File: src/rtl/tr_seq_pkg.sv
`default_nettype none
// +----------------------------------------------------------------------+
// | tr_seq_pkg : shared encodings for the TR sequencer                   |
// | Rev 1.0    : initial release                                         |
// +----------------------------------------------------------------------+
package tr_seq_pkg;

  localparam int TR_W      = 9;
  localparam int CNT_W_DEF = 4;

  localparam logic [1:0] OP_CLEAR  = 2'b00;
  localparam logic [1:0] OP_LOAD_A = 2'b01;
  localparam logic [1:0] OP_LOAD_B = 2'b10;
  localparam logic [1:0] OP_SHIFT  = 2'b11;

  localparam logic [2:0] ST_IDLE  = 3'd0;
  localparam logic [2:0] ST_CLR   = 3'd1;
  localparam logic [2:0] ST_XFER  = 3'd2;
  localparam logic [2:0] ST_SHIFT = 3'd3;
  localparam logic [2:0] ST_DONE  = 3'd4;

endpackage
`default_nettype wire

File: src/rtl/tr_seq_arb.sv
`default_nettype none
// +----------------------------------------------------------------------+
// | tr_seq_arb : CPU-first arbiter with IO starvation guard              |
// | Rev 1.0    : initial release                                         |
// +----------------------------------------------------------------------+
module tr_seq_arb #(
  parameter int STARVE_LIM = 3
) (
  input  logic clk,
  input  logic rst_n,
  input  logic en,
  input  logic cpu_req,
  input  logic io_req,
  output logic grant_cpu,
  output logic grant_io
);

  logic [2:0] r_starve;
  logic       w_io_wins;

  always_comb begin
    w_io_wins = io_req & (~cpu_req | (r_starve == 3'(STARVE_LIM)));
    grant_io  = en & w_io_wins;
    grant_cpu = en & cpu_req & ~w_io_wins;
  end

  // Counter cannot pass STARVE_LIM: at the limit a pending IO always wins.
  always_ff @(posedge clk or negedge rst_n) begin
    if (!rst_n) begin
      r_starve <= 3'd0;
    end else if (grant_io) begin
      r_starve <= 3'd0;
    end else if (grant_cpu) begin
      r_starve <= io_req ? (r_starve + 3'd1) : 3'd0;
    end
  end

endmodule
`default_nettype wire

File: src/rtl/tr_sequencer.sv
`default_nettype none
// +----------------------------------------------------------------------+
// | tr_sequencer : arbitrates CPU/IO and sequences TR control strobes    |
// | Option macro : TRSEQ_ZSTOP_EN (early shift stop on TR == 0)           |
// | Rev 1.0      : initial release                                       |
// +----------------------------------------------------------------------+
module tr_sequencer
  import tr_seq_pkg::*;
#(
  parameter int STARVE_LIM = 3,
  parameter int CNT_W      = CNT_W_DEF
) (
  input  logic             clk,
  input  logic             rst_n,
  input  logic             cpu_req,
  input  logic [1:0]       cpu_op,
  input  logic [CNT_W-1:0] cpu_cnt,
  input  logic             io_req,
  input  logic [1:0]       io_op,
  input  logic [CNT_W-1:0] io_cnt,
  input  logic [TR_W-1:0]  tr_in,
  output logic             cpu_ack,
  output logic             io_ack,
  output logic             busy,
  output logic             done,
  output logic             done_io,
  output logic             zstop,
  output logic             cltr,
  output logic             tbr,
  output logic             maov,
  output logic             mbov,
  output logic             srtr
);

  logic [2:0]       r_state, w_next;
  logic [1:0]       r_op, w_op;
  logic [CNT_W-1:0] r_cnt, w_cnt;
  logic             r_owner, w_owner;
  logic             w_idle, w_grant_cpu, w_grant_io, w_zero;

  logic r_cpu_ack, r_io_ack, r_busy, r_done, r_done_io, r_zstop;
  logic r_cltr, r_tbr, r_maov, r_mbov, r_srtr;
  logic w_cpu_ack_n, w_io_ack_n, w_busy_n, w_done_n, w_done_io_n, w_zstop_n;
  logic w_cltr_n, w_tbr_n, w_maov_n, w_mbov_n, w_srtr_n;

  assign w_idle = (r_state == ST_IDLE);

  tr_seq_arb #(.STARVE_LIM(STARVE_LIM)) u_arb (
    .clk       (clk),
    .rst_n     (rst_n),
    .en        (w_idle),
    .cpu_req   (cpu_req),
    .io_req    (io_req),
    .grant_cpu (w_grant_cpu),
    .grant_io  (w_grant_io)
  );

  assign w_op  = w_grant_io ? io_op  : cpu_op;
  assign w_cnt = w_grant_io ? io_cnt : cpu_cnt;

`ifdef TRSEQ_ZSTOP_EN
  assign w_zero = (r_state == ST_SHIFT) && (tr_in == '0);
`else
  logic w_unused_tr;
  assign w_unused_tr = ^tr_in;
  assign w_zero      = 1'b0;
`endif

  always_ff @(posedge clk or negedge rst_n) begin
    if (!rst_n) r_state <= ST_IDLE;
    else        r_state <= w_next;
  end

  always_comb begin
    w_next = r_state;
    case (r_state)
      ST_IDLE: begin
        if (w_grant_cpu | w_grant_io) begin
          if (w_op == OP_SHIFT) w_next = (w_cnt == '0) ? ST_DONE : ST_SHIFT;
          else                  w_next = ST_CLR;
        end
      end
      ST_CLR:   w_next = (r_op == OP_CLEAR) ? ST_DONE : ST_XFER;
      ST_XFER:  w_next = ST_DONE;
      ST_SHIFT: if (w_zero || (r_cnt == CNT_W'(1))) w_next = ST_DONE;
      ST_DONE:  w_next = ST_IDLE;
      default:  w_next = ST_IDLE;
    endcase
  end

  // Operands latch at grant; r_cnt then counts remaining shift cycles.
  always_ff @(posedge clk or negedge rst_n) begin
    if (!rst_n) begin
      r_op    <= OP_CLEAR;
      r_cnt   <= '0;
      r_owner <= 1'b0;
    end else if (w_grant_cpu | w_grant_io) begin
      r_op    <= w_op;
      r_cnt   <= w_cnt;
      r_owner <= w_grant_io;
    end else if (r_state == ST_SHIFT) begin
      r_cnt   <= r_cnt - CNT_W'(1);
    end
  end

  always_comb begin
    w_owner     = w_idle ? w_grant_io : r_owner;
    w_cpu_ack_n = w_grant_cpu;
    w_io_ack_n  = w_grant_io;
    w_busy_n    = (w_next != ST_IDLE);
    w_done_n    = (w_next == ST_DONE);
    w_done_io_n = w_done_n & w_owner;
    w_zstop_n   = w_zero;
    w_cltr_n    = (w_next == ST_CLR);
    w_tbr_n     = (w_next == ST_XFER);
    w_maov_n    = w_tbr_n & (r_op == OP_LOAD_A);
    w_mbov_n    = w_tbr_n & (r_op == OP_LOAD_B);
    w_srtr_n    = (w_next == ST_SHIFT);
  end

  always_ff @(posedge clk or negedge rst_n) begin
    if (!rst_n) begin
      r_cpu_ack <= 1'b0;
      r_io_ack  <= 1'b0;
      r_busy    <= 1'b0;
      r_done    <= 1'b0;
      r_done_io <= 1'b0;
      r_zstop   <= 1'b0;
      r_cltr    <= 1'b0;
      r_tbr     <= 1'b0;
      r_maov    <= 1'b0;
      r_mbov    <= 1'b0;
      r_srtr    <= 1'b0;
    end else begin
      r_cpu_ack <= w_cpu_ack_n;
      r_io_ack  <= w_io_ack_n;
      r_busy    <= w_busy_n;
      r_done    <= w_done_n;
      r_done_io <= w_done_io_n;
      r_zstop   <= w_zstop_n;
      r_cltr    <= w_cltr_n;
      r_tbr     <= w_tbr_n;
      r_maov    <= w_maov_n;
      r_mbov    <= w_mbov_n;
      r_srtr    <= w_srtr_n;
    end
  end

  assign cpu_ack = r_cpu_ack;
  assign io_ack  = r_io_ack;
  assign busy    = r_busy;
  assign done    = r_done;
  assign done_io = r_done_io;
  assign zstop   = r_zstop;
  assign cltr    = r_cltr;
  assign tbr     = r_tbr;
  assign maov    = r_maov;
  assign mbov    = r_mbov;
  // A zero TR suppresses the strobe already scheduled for this cycle.
  assign srtr    = r_srtr & ~w_zero;

endmodule
`default_nettype wire

File: config.mk
export PLATFORM = asap7
export DESIGN_NAME = tr_sequencer
export DESIGN_NICKNAME = d
export VERILOG_FILES = /design/src/rtl/tr_seq_pkg.sv /design/src/rtl/tr_seq_arb.sv /design/src/rtl/tr_sequencer.sv
export SDC_FILE = /design/constraint.sdc
export NUM_CORES = 1
export LEC_CHECK = 0
export CAP_MARGIN = 25
export CORE_ASPECT_RATIO = 1.4
export CORE_MARGIN = 1.2
export CORE_UTILIZATION = 60
export CORNER = TC
export CTS_BUF_LIST = BUFx16f_ASAP7_75t_R
export CTS_CLUSTER_DIAMETER = 5
export DETAILED_ROUTE_END_ITERATION = 10
export DONT_BUFFER_PORTS = 1
export MAX_ROUTING_LAYER = M5
export PLACE_DENSITY = 0.78
export SYNTH_ARGS = -nofsm -noshare
export SYNTH_HDL_FRONTEND = slang
export SYNTH_SLANG_ARGS = --single-unit
export TNS_END_PERCENT = 10
File: constraint.sdc
# times in ps, capacitances in fF
create_clock -name clk -period 460 [get_ports clk]
set_input_delay 46 -clock clk [delete_from_list [all_inputs] [get_ports clk]]
set_output_delay 46 -clock clk [all_outputs]
set_load 2 [all_outputs]
==> results of run 1 <==
==> cells by family (layout without fill, tap and decap cells) <==
| group | Yosys count | after routing | synth area share, % |
|---|---|---|---|
| DFF | 22 | 22 | 46.9 |
| buffers and inverters | 31 | 30 | 9.27 |
| other | 2 | 23 | 0.492 |
| xor gates and xnor gates | 4 | 4 | 3.61 |
| AOI/OAI and AO/OA | 32 | 32 | 20.3 |
| and+or+nand+nor | 38 | 38 | 19.4 |
==> per-stage QoR <==
stage                     std cells  power, mW
after global routing            195      0.287
after floorplan                 150      0.208
after global placement          191      0.210
after detailed placement        191      0.212
final                           195      0.277
after CTS                       195      0.278
==> synth_stat cells (2+ instances only) <==
master,n,area [um^2]
NOR2x1,4,0.350
AND2x2,3,0.262
OA21x2,7,0.714
DFFASRHQNx1,22,8.34
OR3x1,2,0.175
OR4x1,2,0.204
INVx1,26,1.14
AND4x1,2,0.204
BUFx6f,2,0.292
AND3x1,14,1.22
BUFx2,3,0.219
AO21x1,11,0.962
XNOR2x2,4,0.642
NAND2x1,5,0.437
OR2x2,3,0.262
OA211x2,5,0.583
==> report_power, final <==
group | switching (mW) | internal [mW] | total [mW]
sequential | 0.0178 | 0.0830 | 0.101
clock | 0.0196 | 0.0452 | 0.0648
combinational | 0.0564 | 0.0550 | 0.111
total | 0.0938 | 0.183 | 0.277
==> final timing paths <==
kind	endpoint	depth (start not counted)	from	slack [ps]
worst max register to register	busy	5	r_state[2]	149
worst min register to register	r_owner	1	r_owner	60
min in group asynchronous	cpu_ack	1	rst_n	23
max in group asynchronous	r_cnt[2]	1	rst_n	416
worst max-delay path	busy	5	r_state[2]	149
worst min-delay path	r_cnt[0]	2	io_cnt[0]	12
==> flip-flops by register name, indices dropped and copies added (netlist names) <==
name / flops
u_arb.r_starve: 3
busy: 1
tbr: 1
r_op: 2
cpu_ack: 1
maov: 1
r_owner: 1
mbov: 1
r_cnt: 4
cltr: 1
done_io: 1
r_srtr: 1
r_state: 3
io_ack: 1
==> layer usage <==
layer	routed length, um	track usage, %
M2	95	12.8
M3	157	13.3
M4	40	3.15
M5	7	1.84
M6	0	-
M7	0	-
==> critical path, cell delays in order (launching register included) <==
cell,delay (ps)
DFFASRHQNx1,74
AND3x2,44
OA211x2,62
AO21x2,36
OA211x2,41
OR5x1,47
==> area by class of cell <==
cell class,instances,area (um^2)
Sequential cell,22,8.34
Fill cell,157,7.61
Clock buffer,3,0.962
Timing Repair Buffer,1,0.0729
Tie cell,23,1.01
Multi-Input combinational cell,74,7.70
Inverter,26,1.14
Tap cell,46,1.34
==> impl_metrics.toml, run 1 <==
[die]
die_area_um2 = 61.9
rows = 23
io_pins = 36
die_h_um = 8.84
core_area_um2 = 28.2
die_x_um = 7.00
initial_utilization_pct = 63.1

[clock_network]
postCtsSetupRepairBufs = 0
clockBufferDepth = 2
cts_max_level = 1
clock_sinks = 22
clock_latency_ps = 36
cts_tree = "done"
path_clk_slew_ps = 10
ctsHoldBuffers = 1
clockRootBuffer = "BUFx16f"
cts_inserted_buffers = 3
cts_resized = 0

[synth]
synth_ff_type = "DFFASRHQNx1"
synth-seq-area-share_pct = 46.9
async_flop_share_pct = 100
synth-warning-count = 1
syn-cell-area_um2 = 17.8
yosysUniqueCellTypes = 30
ys_ff_latch = 22
netlist_instances = 129
avgSynthCellArea_um2 = 0.138

[critical_path]
startpoint_type = "flop"
required_ps = 491
cp_max_fo = 13
crit_arrival_ps = 342
worst_setup_path_end_kind = "flop"
crit_type = "reg -> reg"

[routing]
drt-total-wl_um = 300
vias = 1169
drtIter0Drc = 41
wl_per_cell_um = 1.54
route.detailed.drc = 0
drt-vias-per-instance = 5.99
ant_nets = 0
drtPass1Iterations = 2

[place]
post-dp-hpwl_um = 244
place_congestion = 0.599
placed_cell_area_um2 = 19.5
portBuffers = 0
place_ws_ps = 152

[layout]
final_core_util_pct = 73.0
final_common_cell = "INVx1"
layout_common_cells = "INVx1, DFFASRHQNx1, TIEHIx1, AND3x1, AO21x1"
n_antenna_cell = 0
nets = 176
area_growth_pct = 15.7
finalInstanceArea_um2 = 20.6
drive_above_1_share_pct = 20.8

[global_route]
groute.usage.overall_pct = 8.31
grt_pass1_vias = 1138
grt_pass1_wl_um = 511
grt_start_max_net_pins = 23
gr-total-overflow = 0

[timing]
skew_ps = 1.36
slew_headroom_pct = 71.3
layout_setup_ws_ps = 149
final_hold_viol_count = 0
setup_tns_ps = 0
timing.hold.ws_ps = 12.3
finalCriticalPeriod_ps = 311
worst_pin_slew_ps = 91.9
rsz0062_at_grt = "false"
setup_viol = 0
period_share_pct = 67.7
max_freq_mhz = 3210
drv_slew = 0

[pwr]
powerDensity_nw_per_um2 = 13500
ir_drop_mv = 7.33
p_leak_nw = 12.8

[status]
status = "finished clean"

[flow_run]
cap_violations = 0

[min_path]
min_path_type = "in -> reg"
(Power assumes the default switching activity.)
==> run 2, diff against run 1 <==
--- a/config.mk
+++ b/config.mk
@@ -5,17 +5,18 @@
 export SDC_FILE = /design/constraint.sdc
 export NUM_CORES = 1
 export LEC_CHECK = 0
+export ABC_AREA = 1
 export CAP_MARGIN = 25
 export CORE_ASPECT_RATIO = 1.4
 export CORE_MARGIN = 1.2
-export CORE_UTILIZATION = 60
+export CORE_UTILIZATION = 56
 export CORNER = TC
 export CTS_BUF_LIST = BUFx16f_ASAP7_75t_R
 export CTS_CLUSTER_DIAMETER = 5
 export DETAILED_ROUTE_END_ITERATION = 10
 export DONT_BUFFER_PORTS = 1
 export MAX_ROUTING_LAYER = M5
-export PLACE_DENSITY = 0.78
+export PLACE_DENSITY = 0.77
 export SYNTH_ARGS = -nofsm -noshare
 export SYNTH_HDL_FRONTEND = slang
 export SYNTH_SLANG_ARGS = --single-unit
==> constraint.sdc (replaced) <==
# times in ps, capacitances in fF
create_clock -name clk -period 270 [get_ports clk]
set_input_delay 27 -clock clk [delete_from_list [all_inputs] [get_ports clk]]
set_output_delay 27 -clock clk [all_outputs]
set_load 2 [all_outputs]
==> impl_metrics.toml, run 2 <==
[critical_path]
cp_max_fo = 4
critPathMaxStageDelay_ps = 63
worst_setup_path_end_kind = "flop"
crit_type = "reg -> reg"
worstPathCellList = "BUFx3 > NOR3x1 > OAI21x1 > BUFx6f > OAI21x1 > NAND2x1 > NAND2x1 > NOR2x1 > AOI21x1 > NOR2x1 > NAND2x1"
crit_arrival_ps = 302
startpoint_type = "flop"
crit_slowest_cell = "DFFASRHQNx1"
path_common_cell = "NAND2x1"
required_ps = 287

[clock_network]
cts_max_level = 1
cts_inserted_buffers = 3
clockRootBuffer = "BUFx16f"
clock_sinks = 22
cts_tree = "done"
clockBufferDepth = 2
path_clk_slew_ps = 11
clock_latency_ps = 37

[place]
post-dp-hpwl_um = 293
portBuffers = 0
place_ws_ps = -34.2
place_congestion = 0.553

[synth]
synth-seq-area-share_pct = 40.4
ys_top_cells_by_area = "DFFASRHQNx1, OAI21x1, NAND2x1, INVx1, NAND3x1"
yosysUniqueCellTypes = 24
ys_ff_latch = 22
async_flop_share_pct = 100
synth_ff_type = "DFFASRHQNx1"
synthAdderAreaFrac_pct = 0
netlist_instances = 160
synthXorXnorAreaFrac_pct = 1.55
synth-warning-count = 1
avgSynthCellArea_um2 = 0.129
synth-simple-area-share_pct = 28.5
yosys.cell_count.top_type = "INVx1"
syn-cell-area_um2 = 20.6
synth_top_cell_by_area = "DFFASRHQNx1"
synth_comb_area_leader = "simple AND/OR/NAND/NOR gates"
synth_top_cells_by_count = "INVx1, DFFASRHQNx1, NAND2x1"
synth_compound_area_share_pct = 16.9
netlist.area_leader.share_pct = 40.4

[pwr]
ir_drop_mv = 10.3
powerDensity_nw_per_um2 = 22200
p_leak_nw = 17.6
power.total_mw = 0.575

[global_route]
grt_start_max_net_pins = 23
grt_pass1_wl_um = 607
groute.usage.overall_pct = 8.58
grt_pass1_vias = 1388
gr-total-overflow = 0

[timing]
period_share_pct = 105
setup_viol = 6
rsz0062_at_grt = "true"
skew_ps = 2.07
worst_pin_slew_ps = 91.5
layout_setup_ws_ps = -14.3
final_hold_viol_count = 0
drv_slew = 0
max_freq_mhz = 3520
slew_headroom_pct = 71.4
finalCriticalPeriod_ps = 284

[layout]
area_growth_pct = 25.3
n_antenna_cell = 0
top_register = "r_cnt"
layout_common_cells = "INVx1, DFFASRHQNx1, TIEHIx1, BUFx3, NAND2x1"
nFillCells = 190
reg.largest.list = "r_cnt: 4 flops, r_state: 3 flops, u_arb.r_starve: 3 flops"
largest_reg_flops = 4
nets = 232
drive_above_1_share_pct = 22.8
final_common_cell = "INVx1"

[die]
io_pins = 36
die_area_um2 = 72.2
die_h_um = 9.58
rows = 26
core_area_um2 = 35.6
die_x_um = 7.53
initial_utilization_pct = 57.9

[routing]
drt-total-wl_um = 357
ant_nets = 0
drtIter0Drc = 3
wl_per_cell_um = 1.38
drtPass1Iterations = 2
vias = 1350
drt-vias-per-instance = 5.23
route.detailed.drc = 0

[flow_run]
cap_violations = 0

[status]
violations = "setup timing"
status = "finished, violations left"

[min_path]
min_path_type = "in -> async"
[run 2: power by group]
| group | internal (mW) | switching [mW] | leakage, nW |
|---|---|---|---|
| clock network | 0.0785 | 0.0370 | 1.61 |
| logic | 0.128 | 0.170 | 12.4 |
| registers | 0.139 | 0.0221 | 3.56 |
| total | 0.346 | 0.229 | 17.6 |
[run 2: final cells by class]
type | instances | area, um^2 | share of cell area [%]
flip-flops and latches | 22 | 8.34 | 32.2
clock inverters | 1 | 0.0729 | 0.282
repair buffers | 26 | 2.43 | 9.41
multi-input cells | 92 | 9.70 | 37.5
well taps | 52 | 1.52 | 5.86
tie cells | 23 | 1.01 | 3.89
inverters | 39 | 1.84 | 7.10
clock buffers | 3 | 0.962 | 3.72
[run 2: critical path, delay by kind of cell, from the launching register on]
family	cells	cell delay, ps
AND/OR/NAND/NOR	6	93
flip-flops	1	63
AO/OA/AOI/OAI	3	56
buffers and inverters	2	52
[run 2: repair_timing]
action,in CTS,in global routing
pin swaps,8,9
hold buffers,1,0
setup buffers,4,0
setup endpoints to repair,9,7
hold endpoints to repair,22,0
resized for setup,2,0
[run 2: final timing paths]
kind | from | endpoint | slack [ps] | depth (start not counted)
max | u_arb.r_starve[1] | busy | -14 | 11
min | rst_n | r_cnt[1] | 2 | 1
max reg2reg | u_arb.r_starve[1] | busy | -14 | 11
min reg2reg | r_owner | r_owner | 58 | 1
max in group asynchronous | rst_n | r_state[2] | 246 | 1
min in group clk | cpu_cnt[1] | r_cnt[1] | 12 | 3
[run 2: metrics by stage]
stage | util [%] | setup TNS [ps] | std cells | area, um^2 | hold WS [ps]
4_1_cts | 72.6 | -61.4 | 258 | 25.9 | 4.02
6_report | 72.6 | -55.7 | 258 | 25.9 | 1.80
3_3_place_gp | 68.2 | -134 | 249 | 24.3 | 6.31
2_1_floorplan | - | -81.0 | 181 | 21.6 | 5.84
5_1_grt | 72.6 | -130 | 258 | 25.9 | 3.75
3_5_place_dp | 68.2 | -183 | 249 | 24.3 | 6.29
[run 2: per-layer routing]
layer | GRT usage, % | wire length (um)
M4 | 2.59 | 34
M2 | 12.2 | 114
M7 | - | 0
M5 | 1.54 | 10
M6 | - | 0
M3 | 15.3 | 197
[run 2: kinds of logic after synthesis]
kind of cell / Yosys count
AO/OA/AOI/OAI: 32
XOR/XNOR: 2
buffers and inverters: 44
flip-flops: 22
other: 2
AND/OR/NAND/NOR: 58
==> run 3, diff against run 2 <==
--- a/config.mk
+++ b/config.mk
@@ -7,16 +7,18 @@
 export LEC_CHECK = 0
 export ABC_AREA = 1
 export CAP_MARGIN = 25
+export CELL_PAD_IN_SITES_DETAIL_PLACEMENT = 1
+export CELL_PAD_IN_SITES_GLOBAL_PLACEMENT = 2
 export CORE_ASPECT_RATIO = 1.4
 export CORE_MARGIN = 1.2
-export CORE_UTILIZATION = 56
+export CORE_UTILIZATION = 36
 export CORNER = TC
 export CTS_BUF_LIST = BUFx16f_ASAP7_75t_R
 export CTS_CLUSTER_DIAMETER = 5
 export DETAILED_ROUTE_END_ITERATION = 10
 export DONT_BUFFER_PORTS = 1
 export MAX_ROUTING_LAYER = M5
-export PLACE_DENSITY = 0.77
+export PLACE_DENSITY_LB_ADDON = 0.1
 export SYNTH_ARGS = -nofsm -noshare
 export SYNTH_HDL_FRONTEND = slang
 export SYNTH_SLANG_ARGS = --single-unit
==> impl_metrics.toml, run 3 (synthesized netlist as in run 2, its figures left out) <==
[timing]
layout_setup_ws_ps = -11.4
final_hold_viol_count = 0
drv_slew = 0
max_freq_mhz = 3550
period_share_pct = 104
worst_pin_slew_ps = 99.7
skew_ps = 2.30
rsz0062_at_grt = "true"
setup_tns_ps = -36.7
slew_headroom_pct = 68.8
finalCriticalPeriod_ps = 281
setup_viol = 6

[die]
die_area_um2 = 100
rows = 32
die_h_um = 11.4
initial_utilization_pct = 37.8
core_area_um2 = 54.6
die_x_um = 8.80
io_pins = 36

[clock_network]
clock_latency_ps = 37
clockRootBuffer = "BUFx16f"
cts_inserted_buffers = 3
path_clk_slew_ps = 11
cts_tree = "done"
clockBufferDepth = 2
clock_sinks = 22
cts_max_level = 1

[layout]
final_common_cell = "INVx1"
reg.largest.list = "r_cnt: 4 flops, r_state: 3 flops, u_arb.r_starve: 3 flops"
largest_reg_flops = 4
drive_above_1_share_pct = 22.1
layout_common_cells = "INVx1, DFFASRHQNx1, TIEHIx1, NAND2x1, BUFx3"
area_growth_pct = 26.7
final_core_util_pct = 47.9
nets = 230
top_register = "r_cnt"
n_antenna_cell = 0
stdcell_count = 268
nFillCells = 396

[critical_path]
crit_type = "reg -> reg"
required_ps = 287
cp_max_fo = 5
ff2ff_path_depth = 10
crit_arrival_ps = 299
startpoint_type = "flop"
worst_setup_path_end_kind = "flop"

[global_route]
grt_start_max_net_pins = 23
grt_pass1_vias = 1475
groute.usage.overall_pct = 6.91
gr-total-overflow = 0
grt_pass1_wl_um = 666

[place]
place_congestion = 0.528
place_ws_ps = -22.3
dp_cells = 259
portBuffers = 0
post-dp-hpwl_um = 317

[pwr]
intPower_mw = 0.346
powerDensity_nw_per_um2 = 22000
ir_drop_mv = 5.20
combPwrFrac_pct = 51.9
p_sw_mw = 0.229
pwr-share-clk_pct = 20.2
p_leak_nw = 17.3
swShare_pct = 39.8
pwr-share-seq_pct = 27.8

[routing]
drtPass1Iterations = 3
drtIter0Drc = 20
route.detailed.drc = 0
drt-total-wl_um = 385
ant_nets = 0
vias = 1320
wl_per_cell_um = 1.44
drt-vias-per-instance = 4.93

[status]
violations = "setup timing"
status = "finished, violations left"

[flow_run]
cap_violations = 0

[min_path]
hold_depth = 2
min_path_type = "in -> reg"
-- run 3: cell count changes in the layout (fill, tap and decap cells not counted) --
cell,change
NAND3x2,+1
INVx1,+1
INVx3,+1
BUFx3,-3
NAND3x1,-1
BUFx2,+1
INVx2,-2
-- run 3: cell type report --
type	count	area, um^2	area share [%]
Inverter	39	1.84	7.02
Tap cell	64	1.87	7.13
Clock buffer	3	0.962	3.68
Tie cell	23	1.01	3.85
Multi-Input combinational cell	92	9.83	37.6
Clock inverter	1	0.0729	0.279
Sequential cell	22	8.34	31.9
Timing Repair Buffer	24	2.25	8.58
-- run 3: worst max-delay path: stages, from the launching register on --
cell and delay [ps]:
DFFASRHQNx1 61, NOR2x1 21, NAND2x1 16, AOI21x1 19, BUFx3 32, NAND3x1 18
AOI21x1 22, AND2x2 26, AOI21x1 15, INVx1 17, NAND2x1 13
-- run 3: per-layer routing --
layer	global-route usage [%]	wire [um]	vias up
M1	-	-	551
M2	8.88	125	704
M3	12.5	214	53
M4	1.84	29	12
M5	2.34	16	0
M6	-	0	0
M7	-	0	-
-- run 3: timing repair --
| action | CTS | global route |
|---|---|---|
| setup buffers | 2 | 0 |
| hold buffers | 2 | 0 |
| pin swaps | 2 | 4 |
| cloned | 1 | 0 |
| endpoints found under the hold margin | 23 | 0 |
| resized for setup | 3 | 1 |
| endpoints found under the setup margin | 7 | 7 |
-- run 3: path summary, 6_finish.rpt --
kind                       slack [ps]           endpoint         startpoint
setup reg to reg                  -11         r_state[0]  u_arb.r_starve[1]
max in group asynchronous         242           r_cnt[3]              rst_n
hold reg to reg                    57            r_owner            r_owner
hold / removal                      3  u_arb.r_starve[0]             io_req
min in group asynchronous           3         r_state[0]              rst_n
setup / recovery                  -11         r_state[0]  u_arb.r_starve[1]
-- run 3: power groups by stage --
stage          Clock (mW)  Combinational [mW]  Sequential, mW
6_report            0.116               0.299           0.160
5_1_grt             0.121               0.318           0.162
3_3_place_gp            0               0.285           0.161
4_1_cts             0.118               0.300           0.160
2_1_floorplan           0               0.241           0.165
3_5_place_dp            0               0.290           0.162
-- run 3: stage by stage --
step	hold slack, ps	power [mW]	area, um^2
global route	2.44	0.601	26.2
CTS	2.71	0.578	26.0
detailed placement	6.46	0.451	24.6
global placement	6.40	0.446	24.6
finish	2.57	0.575	26.2
floorplan	5.84	0.406	21.6
